[src/rtl/uart_tx_if.sv]
// uart_tx_if: valid/ready byte stream feeding the UART transmitter FIFO
interface uart_tx_if #(
    parameter int DATA_WIDTH = 8
);
    logic [DATA_WIDTH-1:0] data;
    logic                  valid;
    logic                  ready;
    modport master (output data, valid, input ready);
    modport slave  (input data, valid, output ready);
endinterface

[src/rtl/uart_tx.sv]
// uart_tx: FIFO-buffered 8N1/8N2 UART transmitter, LSB first, line idle high
module uart_tx #(
    parameter int DATA_WIDTH = 8,
    parameter int FIFO_DEPTH = 4,
    parameter int STOP_BITS  = 1
) (
    input  logic                        clk,
    input  logic                        rst,
    input  logic [15:0]                 i_clks_per_bit,
    uart_tx_if.slave                    i_bus,
    output logic                        o_tx,
    output logic                        o_busy,
    output logic                        o_tx_done,
    output logic [$clog2(FIFO_DEPTH):0] o_fifo_count
);
    localparam int AW = $clog2(FIFO_DEPTH);
    localparam int CW = AW + 1;
    localparam int BW = $clog2(DATA_WIDTH + 1);
    localparam logic [CW-1:0] DEPTH     = CW'(FIFO_DEPTH);
    localparam logic [BW-1:0] LAST_BIT  = BW'(DATA_WIDTH - 1);
    localparam logic [BW-1:0] LAST_STOP = BW'(STOP_BITS - 1);

    typedef enum logic [1:0] {S_IDLE, S_START, S_DATA, S_STOP} state_t;

    state_t                r_state, w_state_next;
    logic [DATA_WIDTH-1:0] r_mem [FIFO_DEPTH];
    logic [AW-1:0]         r_wr_ptr, r_rd_ptr;
    logic [CW-1:0]         r_count;
    logic [DATA_WIDTH-1:0] r_shift, w_shift_next;
    logic [15:0]           r_period, w_period_next, r_clk_cnt, w_clk_cnt_next, w_period_in;
    logic [BW-1:0]         r_bit_cnt, w_bit_cnt_next;
    logic                  r_tx, r_tx_done, w_tx_next, w_done_next;
    logic                  w_push, w_pop, w_nempty, w_last_clk;

    assign i_bus.ready  = r_count < DEPTH;
    assign w_push       = i_bus.valid && i_bus.ready;
    assign w_nempty     = r_count != '0;
    assign w_period_in  = i_clks_per_bit < 16'd2 ? 16'd2 : i_clks_per_bit;
    assign w_last_clk   = r_clk_cnt == r_period - 16'd1;
    assign w_tx_next    = w_state_next == S_START ? 1'b0 :
                          w_state_next == S_DATA  ? w_shift_next[0] : 1'b1;
    assign o_tx         = r_tx;
    assign o_tx_done    = r_tx_done;
    assign o_busy       = r_state != S_IDLE;
    assign o_fifo_count = r_count;

    // FIFO storage; never read before written, so no reset needed
    always_ff @(posedge clk) begin
        if (w_push) r_mem[r_wr_ptr] <= i_bus.data;
    end

    // FIFO pointers and occupancy; simultaneous push and pop cancel out
    always_ff @(posedge clk) begin
        if (rst) begin
            r_wr_ptr <= '0;
            r_rd_ptr <= '0;
            r_count  <= '0;
        end else begin
            if (w_push) r_wr_ptr <= r_wr_ptr + AW'(1);
            if (w_pop) r_rd_ptr <= r_rd_ptr + AW'(1);
            r_count <= r_count + CW'(w_push) - CW'(w_pop);
        end
    end

    // frame state, counters and registered line/done outputs
    always_ff @(posedge clk) begin
        if (rst) begin
            r_state   <= S_IDLE;
            r_shift   <= '0;
            r_period  <= '0;
            r_clk_cnt <= '0;
            r_bit_cnt <= '0;
            r_tx      <= 1'b1;
            r_tx_done <= 1'b0;
        end else begin
            r_state   <= w_state_next;
            r_shift   <= w_shift_next;
            r_period  <= w_period_next;
            r_clk_cnt <= w_clk_cnt_next;
            r_bit_cnt <= w_bit_cnt_next;
            r_tx      <= w_tx_next;
            r_tx_done <= w_done_next;
        end
    end

    // next frame state; a pop both loads the shifter and latches the bit period
    always_comb begin
        w_state_next   = r_state;
        w_shift_next   = r_shift;
        w_period_next  = r_period;
        w_clk_cnt_next = r_clk_cnt + 16'd1;
        w_bit_cnt_next = r_bit_cnt;
        w_pop          = 1'b0;
        w_done_next    = 1'b0;
        case (r_state)
            S_IDLE: begin
                w_clk_cnt_next = '0;
                if (w_nempty) begin
                    w_pop          = 1'b1;
                    w_shift_next   = r_mem[r_rd_ptr];
                    w_period_next  = w_period_in;
                    w_bit_cnt_next = '0;
                    w_state_next   = S_START;
                end
            end
            S_START: begin
                if (w_last_clk) begin
                    w_clk_cnt_next = '0;
                    w_bit_cnt_next = '0;
                    w_state_next   = S_DATA;
                end
            end
            S_DATA: begin
                if (w_last_clk) begin
                    w_clk_cnt_next = '0;
                    w_shift_next   = r_shift >> 1;
                    w_bit_cnt_next = r_bit_cnt == LAST_BIT ? '0 : r_bit_cnt + BW'(1);
                    w_state_next   = r_bit_cnt == LAST_BIT ? S_STOP : S_DATA;
                end
            end
            S_STOP: begin
                if (w_last_clk) begin
                    w_clk_cnt_next = '0;
                    w_bit_cnt_next = r_bit_cnt + BW'(1);
                    if (r_bit_cnt == LAST_STOP) begin
                        w_done_next    = 1'b1;
                        w_bit_cnt_next = '0;
                        w_state_next   = S_IDLE;
                        if (w_nempty) begin
                            w_pop         = 1'b1;
                            w_shift_next  = r_mem[r_rd_ptr];
                            w_period_next = w_period_in;
                            w_state_next  = S_START;
                        end
                    end
                end
            end
            default: w_state_next = S_IDLE;
        endcase
    end
endmodule

[src/flat_wrapper.sv]
// flat-port wrapper written by rule: the top's interface ports become plain ports
module uart_tx_flat 
#(
    parameter int DATA_WIDTH = 8,
    parameter int FIFO_DEPTH = 4,
    parameter int STOP_BITS  = 1
)
  (clk, rst, i_clks_per_bit, o_tx, o_busy, o_tx_done, o_fifo_count, i_bus_data, i_bus_valid, i_bus_ready);
  uart_tx_if #(.DATA_WIDTH(DATA_WIDTH)) i_bus_i ();
  input  logic clk;
  input  logic rst;
  input  logic [15:0] i_clks_per_bit;
  output logic o_tx;
  output logic o_busy;
  output logic o_tx_done;
  output logic [$clog2(FIFO_DEPTH):0] o_fifo_count;
  input wire logic [$bits(i_bus_i.data)-1:0] i_bus_data;
  input wire logic [$bits(i_bus_i.valid)-1:0] i_bus_valid;
  output wire logic [$bits(i_bus_i.ready)-1:0] i_bus_ready;
  assign i_bus_i.data = i_bus_data;
  assign i_bus_i.valid = i_bus_valid;
  assign i_bus_ready = i_bus_i.ready;
  uart_tx #(.DATA_WIDTH(DATA_WIDTH), .FIFO_DEPTH(FIFO_DEPTH), .STOP_BITS(STOP_BITS)) u_core (.clk(clk), .rst(rst), .i_clks_per_bit(i_clks_per_bit), .i_bus(i_bus_i), .o_tx(o_tx), .o_busy(o_busy), .o_tx_done(o_tx_done), .o_fifo_count(o_fifo_count));
endmodule
[config.mk]
export PLATFORM = ihp-sg13g2
export DESIGN_NAME = uart_tx_flat
export DESIGN_NICKNAME = d
export VERILOG_FILES = /design/src/rtl/uart_tx_if.sv /design/src/rtl/uart_tx.sv /design/src/flat_wrapper.sv
export SDC_FILE = /design/constraint.sdc
export NUM_CORES = 1
export LEC_CHECK = 0
export ABC_AREA = 0
export ABC_CLOCK_PERIOD_IN_PS = 4700
export BUFFER_PORTS_ARGS = -buffer_cell sg13g2_buf_4
export CAP_MARGIN = 20
export CORE_MARGIN = 20
export CORE_UTILIZATION = 57
export DETAILED_ROUTE_END_ITERATION = 10
export HOLD_SLACK_MARGIN = 0.1
export PLACE_DENSITY = 0.85
export SETUP_SLACK_MARGIN = 0.1
export SLEW_MARGIN = 20
export SYNTH_ARGS = -nofsm -noshare
export SYNTH_HDL_FRONTEND = slang
export SYNTH_SLANG_ARGS = --single-unit
[constraint.sdc]
create_clock -name clk -period 4.7 [get_ports clk]
set_clock_uncertainty 0.2 [all_clocks]
set_input_delay 0 -clock clk [delete_from_list [all_inputs] [get_ports clk]]
set_output_delay 0 -clock clk [all_outputs]
set_load 0.03 [all_outputs]
[Word level (Yosys, flattened, before mapping)]
Memories as Yosys holds them, arrays and structs flattened. A register that Yosys moved wholly into a read port is not among the register bits.
Cells that the tools add are included.
Cells by class
  bitwise logic cells: 2
  order comparisons: 2
  add/subtract/negate cells: 7
  reductions and logical operators: 12
  mux-type cells: 38
  eq/ne operators: 12
Operators with widths (count)
  $mux W16: 5
  $pmux W16 S2: 2
  $mux W8: 4
  $mux W4: 6
  $pmux W8 S3: 1
  $add A16 B1 Y16 const B: 1
  $eq A16 B16 Y1: 1
  $lt A16 B2 Y1 const B: 1
  $pmux W4 S4: 1
  $sub A16 B1 Y16 const B: 1
  $mux W2: 7
  $mux W1: 10
  $ne A2 B1 Y1 const B: 5
  $pmux W2 S4: 1
  $reduce_and A4 Y1: 2
  $eq A2 B2 Y1 const B: 3
  $reduce_bool A3 Y1: 2
  $reduce_or A3 Y1: 2
  $add A2 B1 Y2 const B: 2
  $add A4 B1 Y4 const B: 1
  $eq A2 B1 Y1 const B: 2
  $eq A4 B3 Y1 const B: 1
  $logic_not A4 Y1: 1
  $reduce_bool A2 Y1: 2
  other kinds (8): 9
Word-level totals
  RAM bits: 32
  register bits after elaboration: 55
  memories: 1
  output and inout bits: 7
  word-level logic and storage cells: 85
  bits of input ports: 27
Memories
  u_core.r_mem: words 4, bits a word 8, read ports 1, clocked after memory_dff 1, write ports 1, line uart_tx.sv:26  | logic [DATA_WIDTH-1:0] r_mem [FIFO_DEPTH];

[Longest topological paths before layout]
Gate-level depths: netlist of the first run.
  depth in word-level cells: 8
  mapped depth: 13
  mapped depth without buffers: 9

[Worst setup path before layout of the first run]
Ideal clock, no wire load.
  path kind: register to register
  from: register u_core.r_period[0]
  to: register u_core.r_period[0]
  library setup time: 126 ps
  slack: 2600 ps
  required time: 4374 ps
  path buffers: 3
  arrival time: 1774 ps
  period minus slack after synthesis: 2100 ps
  cell stages (with the launch flop): 13
  path through: dfrbpq_1 or4_1 buf_4 nor4_2 and3_1 o21ai_1 nor4_2 nand4_1 a21oi_2 buf_8 buf_8 nand3_1 a21oi_1
On the way
  longest elaborated chain between the ends: 4
  elaborated cells between the ends (all ways): 8
  those cells by class: add/sub: 1; eq/ne: 2; mux: 4; reduce/logical: 1
RTL lines
  start: declaration: line uart_tx.sv:30  | logic [15:0] r_period, w_period_next, r_clk_cnt, w_clk_cnt_next, w_period_in;
  start signal: assignment: line uart_tx.sv:78  | r_period <= w_period_next;
  $sub A16 B1 Y16 / $mux W16 (equally long branches)
  $eq A16 B16 Y1 / $mux W16 (equally long branches)
  $ne A2 B1 Y1 (no source line) / $mux W16 (equally long branches)
  $reduce_and A3 Y1 (no source line) / $pmux W16 S2 (equally long branches)
Parallel ways exist; a longest one is shown, timed or not. The select of a mux whose other input is x is not followed.
A chain may end at the register's enable or synchronous reset.

[Worst setup path after layout of the first run]
Ends and elaborated chain as after synthesis.

==> flow_summary.ini, run 1 <==
[timing]
worst_slew_pin_slew_ps = 894
setup_ws_ps = 1280
holdWs_ps = 116
drv_slew = 0
finalCritPeriodShare = 0.727
drv_fanout = 1
fmax_ghz = 0.293
setup-tns-final_ps = 0
hold_violations = 0
max-slew-margin-rel = 0.644
finalSetupViolCount = 0
min_period_ps = 3420
rsz0062_at_grt = no

[global_routing]
grt_pass1_wl_um = 27500
grt_start_max_net_pins = 17
grt_pass1_vias = 4250
antenna_found_initial = 0
grt_overflow = 0
track_usage = 0.0850

[cts]
cts_root_buf = buf_4
clock_path_buffers = 2
cts.sinks = 89
cts_buffers = 17
clk_pin_slew_ps = 40
cts_tree = built
post_cts.repair.setup_buffers = 0
htreeDepth = 4
clock_latency_ps = 340

[floorplan]
coreArea_um2 = 15200
num_rows = 32
initial_utilization = 0.598
die_w_um = 166
die-area_um2 = 27700
tapCellCount = 0
io_pins = 34
die_h_um = 166

[worst_setup_path]
rr_startpoint = u_core.r_period[0]
critPathKind = reg2reg
cp_top_family = simple AND/OR/NAND/NOR gates
critical_path_required_ps = 4710
path_cells = or4_1 > nor4_2 > and3_1 > o21ai_1 > nor4_2 > nand4_1 > a21oi_2 > buf_1 > buf_1 > buf_1 > nand3_1 > dlygate4sd3_1 > a21oi_1
start_kind = flop
r2r_slack_ps = 1280
reg2regPathDepth = 13
r2r-end = u_core.r_period[0]
cp_slowest_cell = dlygate4sd3_1
crit_path_end_kind = flop
crit_buf_inv = 4
cpMostUsedCell = buf_1
cp_max_fo = 8
crit_arrival_ps = 3430
worst_path_largest_cell_delay_ps = 400

[placed_design]
place_hpwl_um = 11800
dp_slack_ps = 1850
io_buffers = 33
gp_congestion = 0.492

[hold_path]
hold_end = u_core.r_rd_ptr[1]
min_from = u_core.r_rd_ptr[1]
hold_path_class = reg2reg
whs_path_depth = 2

[detailed_routing]
wl_um = 17200
drtIter0Drc = 452
drc = 0
dr.pass1.iters = 5
routed-wl-metal4_um = 1200
metal2Wirelength_um = 9350
metal3_length_um = 6620
num_vias = 4323
ant_nets = 0
top_layer_used = Metal5
wl_per_cell_um = 24.5
vias_per_cell = 6.16

[synthesis]
syn_area_um2 = 9100
synth.distinct_cells = 33
synth_area_per_cell_um2 = 17.5
syn_inst = 520
synthTopCellsByArea = dfrbpq_1 48%, mux2_1 9.4%, nor2_1 4.5%
synth_seq_cells = 89
seq_area_frac_synth = 0.479
synth_area_leader_cell = dfrbpq_1
synth_top_area_frac = 0.479
yosysWarnings = 1

[power_and_ir_drop]
p_comb_frac = 0.163
power_frac_clock = 0.225
peakVddDrop_uv = 2650
internal_power_mw = 1.64
power.switching_uw = 400
p_leak_nw = 324
p_sw_frac = 0.197
power.density_nw_per_um2 = 180
seqPwrFrac = 0.612

[finish]
final_util = 0.743
final_cell_mix = 89 x dfrbpq_1, 89 x tiehi, 57 x nor2_1, 52 x dlygate4sd3_1, 47 x mux2_1
areaGrowthSynthToFinish_pct = 24.3
diodes = 0
drive_gt1_frac = 0.0755
layout.nets = 724

[run]
cap_viol_max_count = 0

[run_status]
status = complete, but fails checks
violations = max-fanout violations
-- kinds of logic (layout without fill, tap and decap cells) --
kind of cell	Yosys count	after routing	share of synthesized area
compound gates	85	85	0.0909
xor+xnor	33	33	0.0527
buf+inv	53	147	0.0485
flops	89	89	0.479
mux	55	55	0.127
other cells	1	89	0.000798
simple gates	204	204	0.201
-- state kept, by name (all words and copies together) (netlist names), named ones only --
name / flops
u_core.r_mem: 32
u_core.r_shift: 8
u_core.o_tx: 1
u_core.r_rd_ptr: 2
u_core.r_wr_ptr: 2
u_core.o_fifo_count: 3
u_core.r_bit_cnt: 4
u_core.r_period: 16
u_core.r_clk_cnt: 16
u_core.o_tx_done: 1
u_core.r_state: 2
-- worst max path at each step --
| stage | from | endpoint | slack (ps) | cells after the start |
|---|---|---|---|---|
| after floorplan | u_core.r_period[0] | u_core.r_period[0] | 2600 | 12 |
| after global placement | u_core.r_period[0] | u_core.r_period[0] | 1980 | 12 |
| after detailed placement | u_core.r_period[0] | u_core.r_period[0] | 1850 | 12 |
| after CTS | u_core.r_period[0] | u_core.r_period[0] | 1470 | 13 |
| after global routing | u_core.r_period[0] | u_core.r_period[0] | 1080 | 13 |
| final | u_core.r_period[0] | u_core.r_period[0] | 1280 | 13 |
-- repair_timing --
item / 4_1_cts / 5_1_grt
hold buffers: 52 / 0
gates resized for setup: 0 / 0
hold endpoints to repair: 89 / 0
-- cells in the mapped netlist --
cell      number
a21o_1         6
a21oi_1       34
a21oi_2        1
a221oi_1       3
a22oi_1        7
and2_1        11
and3_1         6
and4_1         4
buf_1         31
buf_2          4
buf_4          1
buf_8          4
dfrbpq_1      89
inv_1         13
mux2_1        47
mux4_1         8
nand2_1       37
nand2b_1      27
nand3_1        9
nand3b_1       1
nand4_1        8
nor2_1        57
nor2b_1        7
nor3_1        13
nor4_1        11
nor4_2         2
o21ai_1       34
or2_1          2
or3_1          6
or4_1          3
tiehi          1
xnor2_1       22
xor2_1        11
-- worst reg2reg max path, stage by stage (launching register included) --
cell	delay [ps]
dfrbpq_1	210
or4_1	310
nor4_2	250
and3_1	190
o21ai_1	100
nor4_2	260
nand4_1	370
a21oi_2	270
buf_1	200
buf_1	170
buf_1	180
nand3_1	100
dlygate4sd3_1	400
a21oi_1	70
-- power by group through the flow --
stage / clock network (mW) / logic, mW / registers, mW
2_1_floorplan: 0 / 0.253 / 1.23
3_5_place_dp: 0 / 0.291 / 1.26
6_report: 0.458 / 0.333 / 1.25
5_1_grt: 0.492 / 0.360 / 1.26
4_1_cts: 0.464 / 0.322 / 1.25
3_3_place_gp: 0 / 0.281 / 1.25
-- routing by layer --
metal | vias up | GRT usage
Metal5 | - | 0
Metal4 | 7 | 0.00631
Metal3 | 193 | 0.117
Metal2 | 1975 | 0.231
Metal1 | 2148 | -
-- per-stage QoR --
| step | cells | power [mW] | area [um2] |
|---|---|---|---|
| after global routing | 702 | 2.11 | 11300 |
| after floorplan | 608 | 1.48 | 9740 |
| after CTS | 702 | 2.03 | 11300 |
| after detailed placement | 626 | 1.55 | 10000 |
| final | 702 | 2.04 | 11300 |
| after global placement | 626 | 1.53 | 10000 |
-- cell type report --
cell class	instances	area, um2
repair buffers	110	1510
fillers	635	3910
inverters	13	70.8
clock buffers	17	392
multi-input cells	377	4290
tie cells	89	646
flip-flops and latches	89	4360
clock inverters	7	38.1
Power figures use the tool's default switching activity.
==> run 2: changes to the inputs <==
--- a/config.mk
+++ b/config.mk
@@ -5,8 +5,8 @@
 export SDC_FILE = /design/constraint.sdc
 export NUM_CORES = 1
 export LEC_CHECK = 0
-export ABC_AREA = 0
-export ABC_CLOCK_PERIOD_IN_PS = 4700
+export ABC_AREA = 1
+export ABC_CLOCK_PERIOD_IN_PS = 3200
 export BUFFER_PORTS_ARGS = -buffer_cell sg13g2_buf_4
 export CAP_MARGIN = 20
 export CORE_MARGIN = 20
==> constraint.sdc (replaced) <==
create_clock -name clk -period 3.2 [get_ports clk]
set_clock_uncertainty 0.2 [all_clocks]
set_input_delay 0 -clock clk [delete_from_list [all_inputs] [get_ports clk]]
set_output_delay 0 -clock clk [all_outputs]
set_load 0.03 [all_outputs]
==> run 2 against run 1 <==
The flow still finishes with violations (max-fanout violations); critical endpoint is now u_core.r_period[11]; combinational power is 150% higher; highest routed layer unchanged; die area fell by 4.5%; synthesized cell count rose by 15%; largest power group unchanged; non-clock buffer count up 13; critical path depth rose by 5; worst setup slack lost 970 ps.
==> flow_summary.ini, run 2 <==
[run_status]
status = complete, but fails checks
violations = max-fanout violations

[placed_design]
placedCellCount = 725
gp_congestion = 0.513
io_buffers = 33
dp_slack_ps = 368
place_hpwl_um = 11200
placedInstanceArea_um2 = 9670

[cts]
cts_root_buf = buf_4
cts_tree = built
htreeDepth = 4
cts.sinks = 89
cts_buffers = 17
clk_pin_slew_ps = 40
clock_path_buffers = 2
clock_latency_ps = 340

[timing]
worst_slew_pin_slew_ps = 280
drv_slew = 0
min_period_ps = 2890
max-slew-margin-rel = 0.888
drv_fanout = 1
setup-tns-final_ps = 0
holdWs_ps = 97.3
rsz0062_at_grt = no
finalCritPeriodShare = 0.903
fmax_ghz = 0.346
finalSetupViolCount = 0
hold_violations = 0
setup_ws_ps = 310

[synthesis]
synthSimpleGateAreaFrac = 0.236
synth_top_area_frac = 0.509
muxShareOfSynthArea = 0
ys.flop_type = dfrbpq_1
synth_area_per_cell_um2 = 14.3
synth_seq_cells = 89
netlist_top_cells_count = 114 x nand2_1, 89 x dfrbpq_1, 76 x inv_1, 69 x o21ai_1, 65 x a21oi_1
synth_area_leader_cell = dfrbpq_1
synth.distinct_cells = 30
syn_inst = 598
synth_comb_area_leader = simple AND/OR/NAND/NOR gates
yosysWarnings = 1
yosys.area_share.xor_xnor = 0.0203
syn_area_um2 = 8560
synth.most_common_cell = nand2_1
seq_area_frac_synth = 0.509
synthTopCellsByArea = dfrbpq_1 51%, nand2_1 9.7%, o21ai_1 7.3%
synth_compound_area_frac = 0.157

[power_and_ir_drop]
p_sw_frac = 0.255
power_frac_clock = 0.197
p_leak_nw = 283
power_mw = 3.43
internal_power_mw = 2.55
seqPwrFrac = 0.565
power.switching_uw = 874
power.density_nw_per_um2 = 308
p_comb_frac = 0.238
peakVddDrop_uv = 4330

[floorplan]
die_h_um = 163
initial_utilization = 0.597
coreArea_um2 = 14300
die_w_um = 163
die-area_um2 = 26400
io_pins = 34
num_rows = 31
tapCellCount = 0

[detailed_routing]
num_vias = 4643
routed-wl-metal4_um = 1370
wl_um = 17400
wl_per_cell_um = 21.4
metal3_length_um = 6460
metal2Wirelength_um = 9530
ant_nets = 0
drc = 0
drtIter0Drc = 307
vias_per_cell = 5.72
dr.pass1.iters = 4

[finish]
final_util = 0.775
finalInstanceArea_um2 = 11100
areaGrowthSynthToFinish_pct = 29.8
stdcell_count = 812
fillCellCount = 585
top_regs = u_core.r_mem (32), u_core.r_clk_cnt (16), u_core.r_period (16)
top_register = u_core.r_mem
diodes = 0
layout.nets = 834
largest_register_ffs = 32
drive_gt1_frac = 0.0850
final_cell_mix = 113 x nand2_1, 89 x dfrbpq_1, 89 x tiehi, 83 x inv_1, 69 x o21ai_1
layout_commonest_cell = nand2_1

[hold_path]
hold_path_class = reg2reg

[worst_setup_path]
critical_path_required_ps = 3210
start_kind = flop
crit_arrival_ps = 2900
critPathKind = reg2reg
cp_max_fo = 8
crit_path_end_kind = flop

[global_routing]
grt_overflow = 0
grt_start_max_net_pins = 17
antenna_found_initial = 0
grt_pass1_vias = 4489
track_usage = 0.0929
grt_pass1_wl_um = 28300

[run]
cap_viol_max_count = 0
run 2: critical path: stages (launching register included):
cell and delay [ps]:
dfrbpq_1 220, nor2_2 110, nand4_1 200, nor3_2 140, nand4_1 170, nor3_2 140
nand3_1 190, nor2_1 120, nand2_1 70, nand2_1 40, nand3_1 100, nor2_2 130
nand3_1 150, nand2_2 100, nand2_2 130, buf_1 160, buf_1 180, o21ai_1 140
a21oi_1 70
run 2: path summary, 6_finish.rpt:
path	start	to	slack, ps	cells past startpoint
worst min register to register	u_core.r_mem[0][1]	u_core.r_mem[0][1]	100	2
worst max-delay path	u_core.r_period[1]	u_core.r_period[11]	310	18
worst min-delay path	u_core.r_mem[0][1]	u_core.r_mem[0][1]	100	2
worst max register to register	u_core.r_period[1]	u_core.r_period[11]	310	18
run 2: cell type report:
class                      instances  area [um2]  share of cell area
clock inverter                     7        38.1             0.00343
tie                               89         646              0.0581
clock buffer                      17         392              0.0353
sequential                        89        4360               0.392
inverter                          81         450              0.0405
multi-input combinational        406        3540               0.319
timing repair buffer             123        1690               0.152
run 2: cells by family after synthesis:
family | count (synthesis)
AO/OA/AOI/OAI | 144
AND/OR/NAND/NOR | 250
flip-flops | 89
buffers and inverters | 102
XOR/XNOR | 12
other | 1
run 2: power groups by stage:
stage	sequential, mW	clock [mW]	combinational [mW]
after floorplan	1.92	0	0.544
after global placement	1.94	0	0.663
after detailed placement	1.95	0	0.694
after CTS	1.93	0.678	0.775
after global routing	1.95	0.726	0.907
final	1.94	0.675	0.816
run 2: timing repair:
item | in CTS | in global routing
setup endpoints to repair | 0 | 14
gates resized for setup | 0 | 1
hold buffers | 61 | 0
hold endpoints to repair | 88 | 0
setup buffers | 0 | 2
run 2: per-layer routing:
layer   up-vias  share of wire  GRT usage
Metal5        -         0.0032          0
Metal3      227           0.37      0.118
Metal1     2349              -          -
Metal4        8          0.078     0.0106
Metal2     2059           0.55      0.262
==> run 3: changes to the inputs <==
--- a/config.mk
+++ b/config.mk
@@ -5,7 +5,6 @@
 export SDC_FILE = /design/constraint.sdc
 export NUM_CORES = 1
 export LEC_CHECK = 0
-export ABC_AREA = 1
 export ABC_CLOCK_PERIOD_IN_PS = 3200
 export BUFFER_PORTS_ARGS = -buffer_cell sg13g2_buf_4
 export CAP_MARGIN = 20
==> run 3 against run 2 <==
The run still ends with max-fanout violations unresolved; combinational power fell by 39%; critical path depth fell by 6; worst setup slack worse by 92 ps; cell area up 2.2%; critical endpoint is now u_core.r_period[0].
==> flow_summary.ini, run 3 (synthesis gave the netlist of run 1 again) <==
[timing]
drv_slew = 0
min_period_ps = 2980
finalCritPeriodShare = 0.932
hold_violations = 0
holdWs_ps = 119
worst_slew_pin_slew_ps = 876
finalSetupViolCount = 0
setup-tns-final_ps = 0
setup_ws_ps = 218
max-slew-margin-rel = 0.651
rsz0062_at_grt = no
drv_fanout = 1
fmax_ghz = 0.335

[detailed_routing]
wl_per_cell_um = 25.1
dr.pass1.iters = 4
vias_per_cell = 6.12
metal2Wirelength_um = 9780
metal3_length_um = 6730
routed-wl-metal4_um = 1230
ant_nets = 0
drtIter0Drc = 420
num_vias = 4325
top_layer_used = Metal4
wl_um = 17700
drc = 0

[finish]
final_util = 0.746
drive_gt1_frac = 0.0764
areaGrowthSynthToFinish_pct = 24.8
finalInstanceArea_um2 = 11400
final_cell_mix = 89 x dfrbpq_1, 89 x tiehi, 57 x nor2_1, 53 x dlygate4sd3_1, 47 x mux2_1
top_register = u_core.r_mem
diodes = 0
top_regs = u_core.r_mem (32), u_core.r_clk_cnt (16), u_core.r_period (16)
stdcell_count = 707
layout.nets = 729
largest_register_ffs = 32

[power_and_ir_drop]
power.density_nw_per_um2 = 264
power_mw = 3.00
peakVddDrop_uv = 6300
p_leak_nw = 323

[global_routing]
grt_overflow = 0
antenna_found_initial = 0
track_usage = 0.0881
grt_pass1_vias = 4325
grt_pass1_wl_um = 28200
grt_start_max_net_pins = 17

[floorplan]
initial_utilization = 0.598
die_w_um = 166
io_pins = 34
tapCellCount = 0
die-area_um2 = 27700
coreArea_um2 = 15200
num_rows = 32
die_h_um = 166

[placed_design]
dp_slack_ps = 567
io_buffers = 33
place_hpwl_um = 11600
placedCellCount = 628
placedInstanceArea_um2 = 10000
gp_congestion = 0.491

[worst_setup_path]
reg2regPathDepth = 12
r2r_slack_ps = 220
cp_max_fo = 8
critPathKind = reg2reg
r2r-end = u_core.r_period[0]
rr_startpoint = u_core.r_period[1]
crit_path_end_kind = flop
crit_arrival_ps = 2990
cp_top_family = simple AND/OR/NAND/NOR gates
cp_num_cells = 12
cpMostUsedCell = nand4_1
worst_path_largest_cell_delay_ps = 390
cp_slowest_cell = dlygate4sd3_1
start_kind = flop
path_cells = or4_1 > nor4_1 > mux2_1 > nand4_1 > nor4_2 > nand4_1 > a21oi_2 > buf_2 > buf_1 > nand3_1 > dlygate4sd3_1 > a21oi_1
critical_path_required_ps = 3200
crit_buf_inv = 3

[hold_path]
min_from = u_core.r_mem[3][5]
whs_path_depth = 1
hold_end = u_core.r_mem[3][5]
hold_path_class = reg2reg

[cts]
clock_path_buffers = 2
cts.sinks = 89
cts_buffers = 17
cts_root_buf = buf_4
cts_tree = built
clk_pin_slew_ps = 30
clock_latency_ps = 340
htreeDepth = 4

[run_status]
violations = max-fanout violations
status = complete, but fails checks

[run]
cap_viol_max_count = 0
run 3: changes by cell type in the layout (fill, tap and decap cells not counted), moves of 9 or more:
cell	before	now
nand3_1	25	9
inv_1	83	20
xnor2_1	10	22
nand2_1	113	37
and2_1	1	11
o21ai_1	69	34
nand2b_1	5	27
nor3_1	23	13
xor2_1	2	11
mux2_1	0	47
a21oi_1	65	34
run 3: power by group:
group	switching, mW	total, mW	internal, mW
clock network	0.288	0.672	0.384
logic	0.214	0.497	0.283
registers	0.0891	1.83	1.74
total	0.591	3.00	2.41
run 3: metal layers:
layer   vias up  GRT usage
Metal1     2153          -
Metal3      169      0.118
Metal4        0    0.00874
Metal5        -          0
Metal2     2003      0.241
run 3: layout make-up:
| cell class | count | area, um2 |
|---|---|---|
| fill | 623 | 3860 |
| timing repair buffer | 115 | 1560 |
| multi-input combinational | 377 | 4290 |
| sequential | 89 | 4360 |
| tie | 89 | 646 |
| inverter | 13 | 70.8 |
| clock inverter | 7 | 38.1 |
| clock buffer | 17 | 392 |
run 3: how the worst max path moves through the flow:
stage | startpoint | endpoint
2_1_floorplan | u_core.r_period[0] | u_core.r_period[0]
3_3_place_gp | u_core.r_period[0] | u_core.r_period[0]
3_5_place_dp | u_core.r_period[1] | u_core.r_period[0]
4_1_cts | u_core.r_period[1] | u_core.r_period[0]
5_1_grt | u_core.r_period[1] | u_core.r_period[0]
6_report | u_core.r_period[1] | u_core.r_period[0]
run 3: worst reg2reg max path, stage delays in order (launching register included):
cell	delay, ps
dfrbpq_1	210
or4_1	320
nor4_1	210
mux2_1	160
nand4_1	140
nor4_2	240
nand4_1	240
a21oi_2	200
buf_2	170
buf_1	160
nand3_1	100
dlygate4sd3_1	390
a21oi_1	90
run 3: what timing repair did:
| action | in CTS | in global routing |
|---|---|---|
| endpoints found under the setup margin | 0 | 1 |
| setup buffers | 0 | 2 |
| gates resized for setup | 0 | 1 |
| hold endpoints to repair | 81 | 1 |
| hold buffers | 52 | 1 |
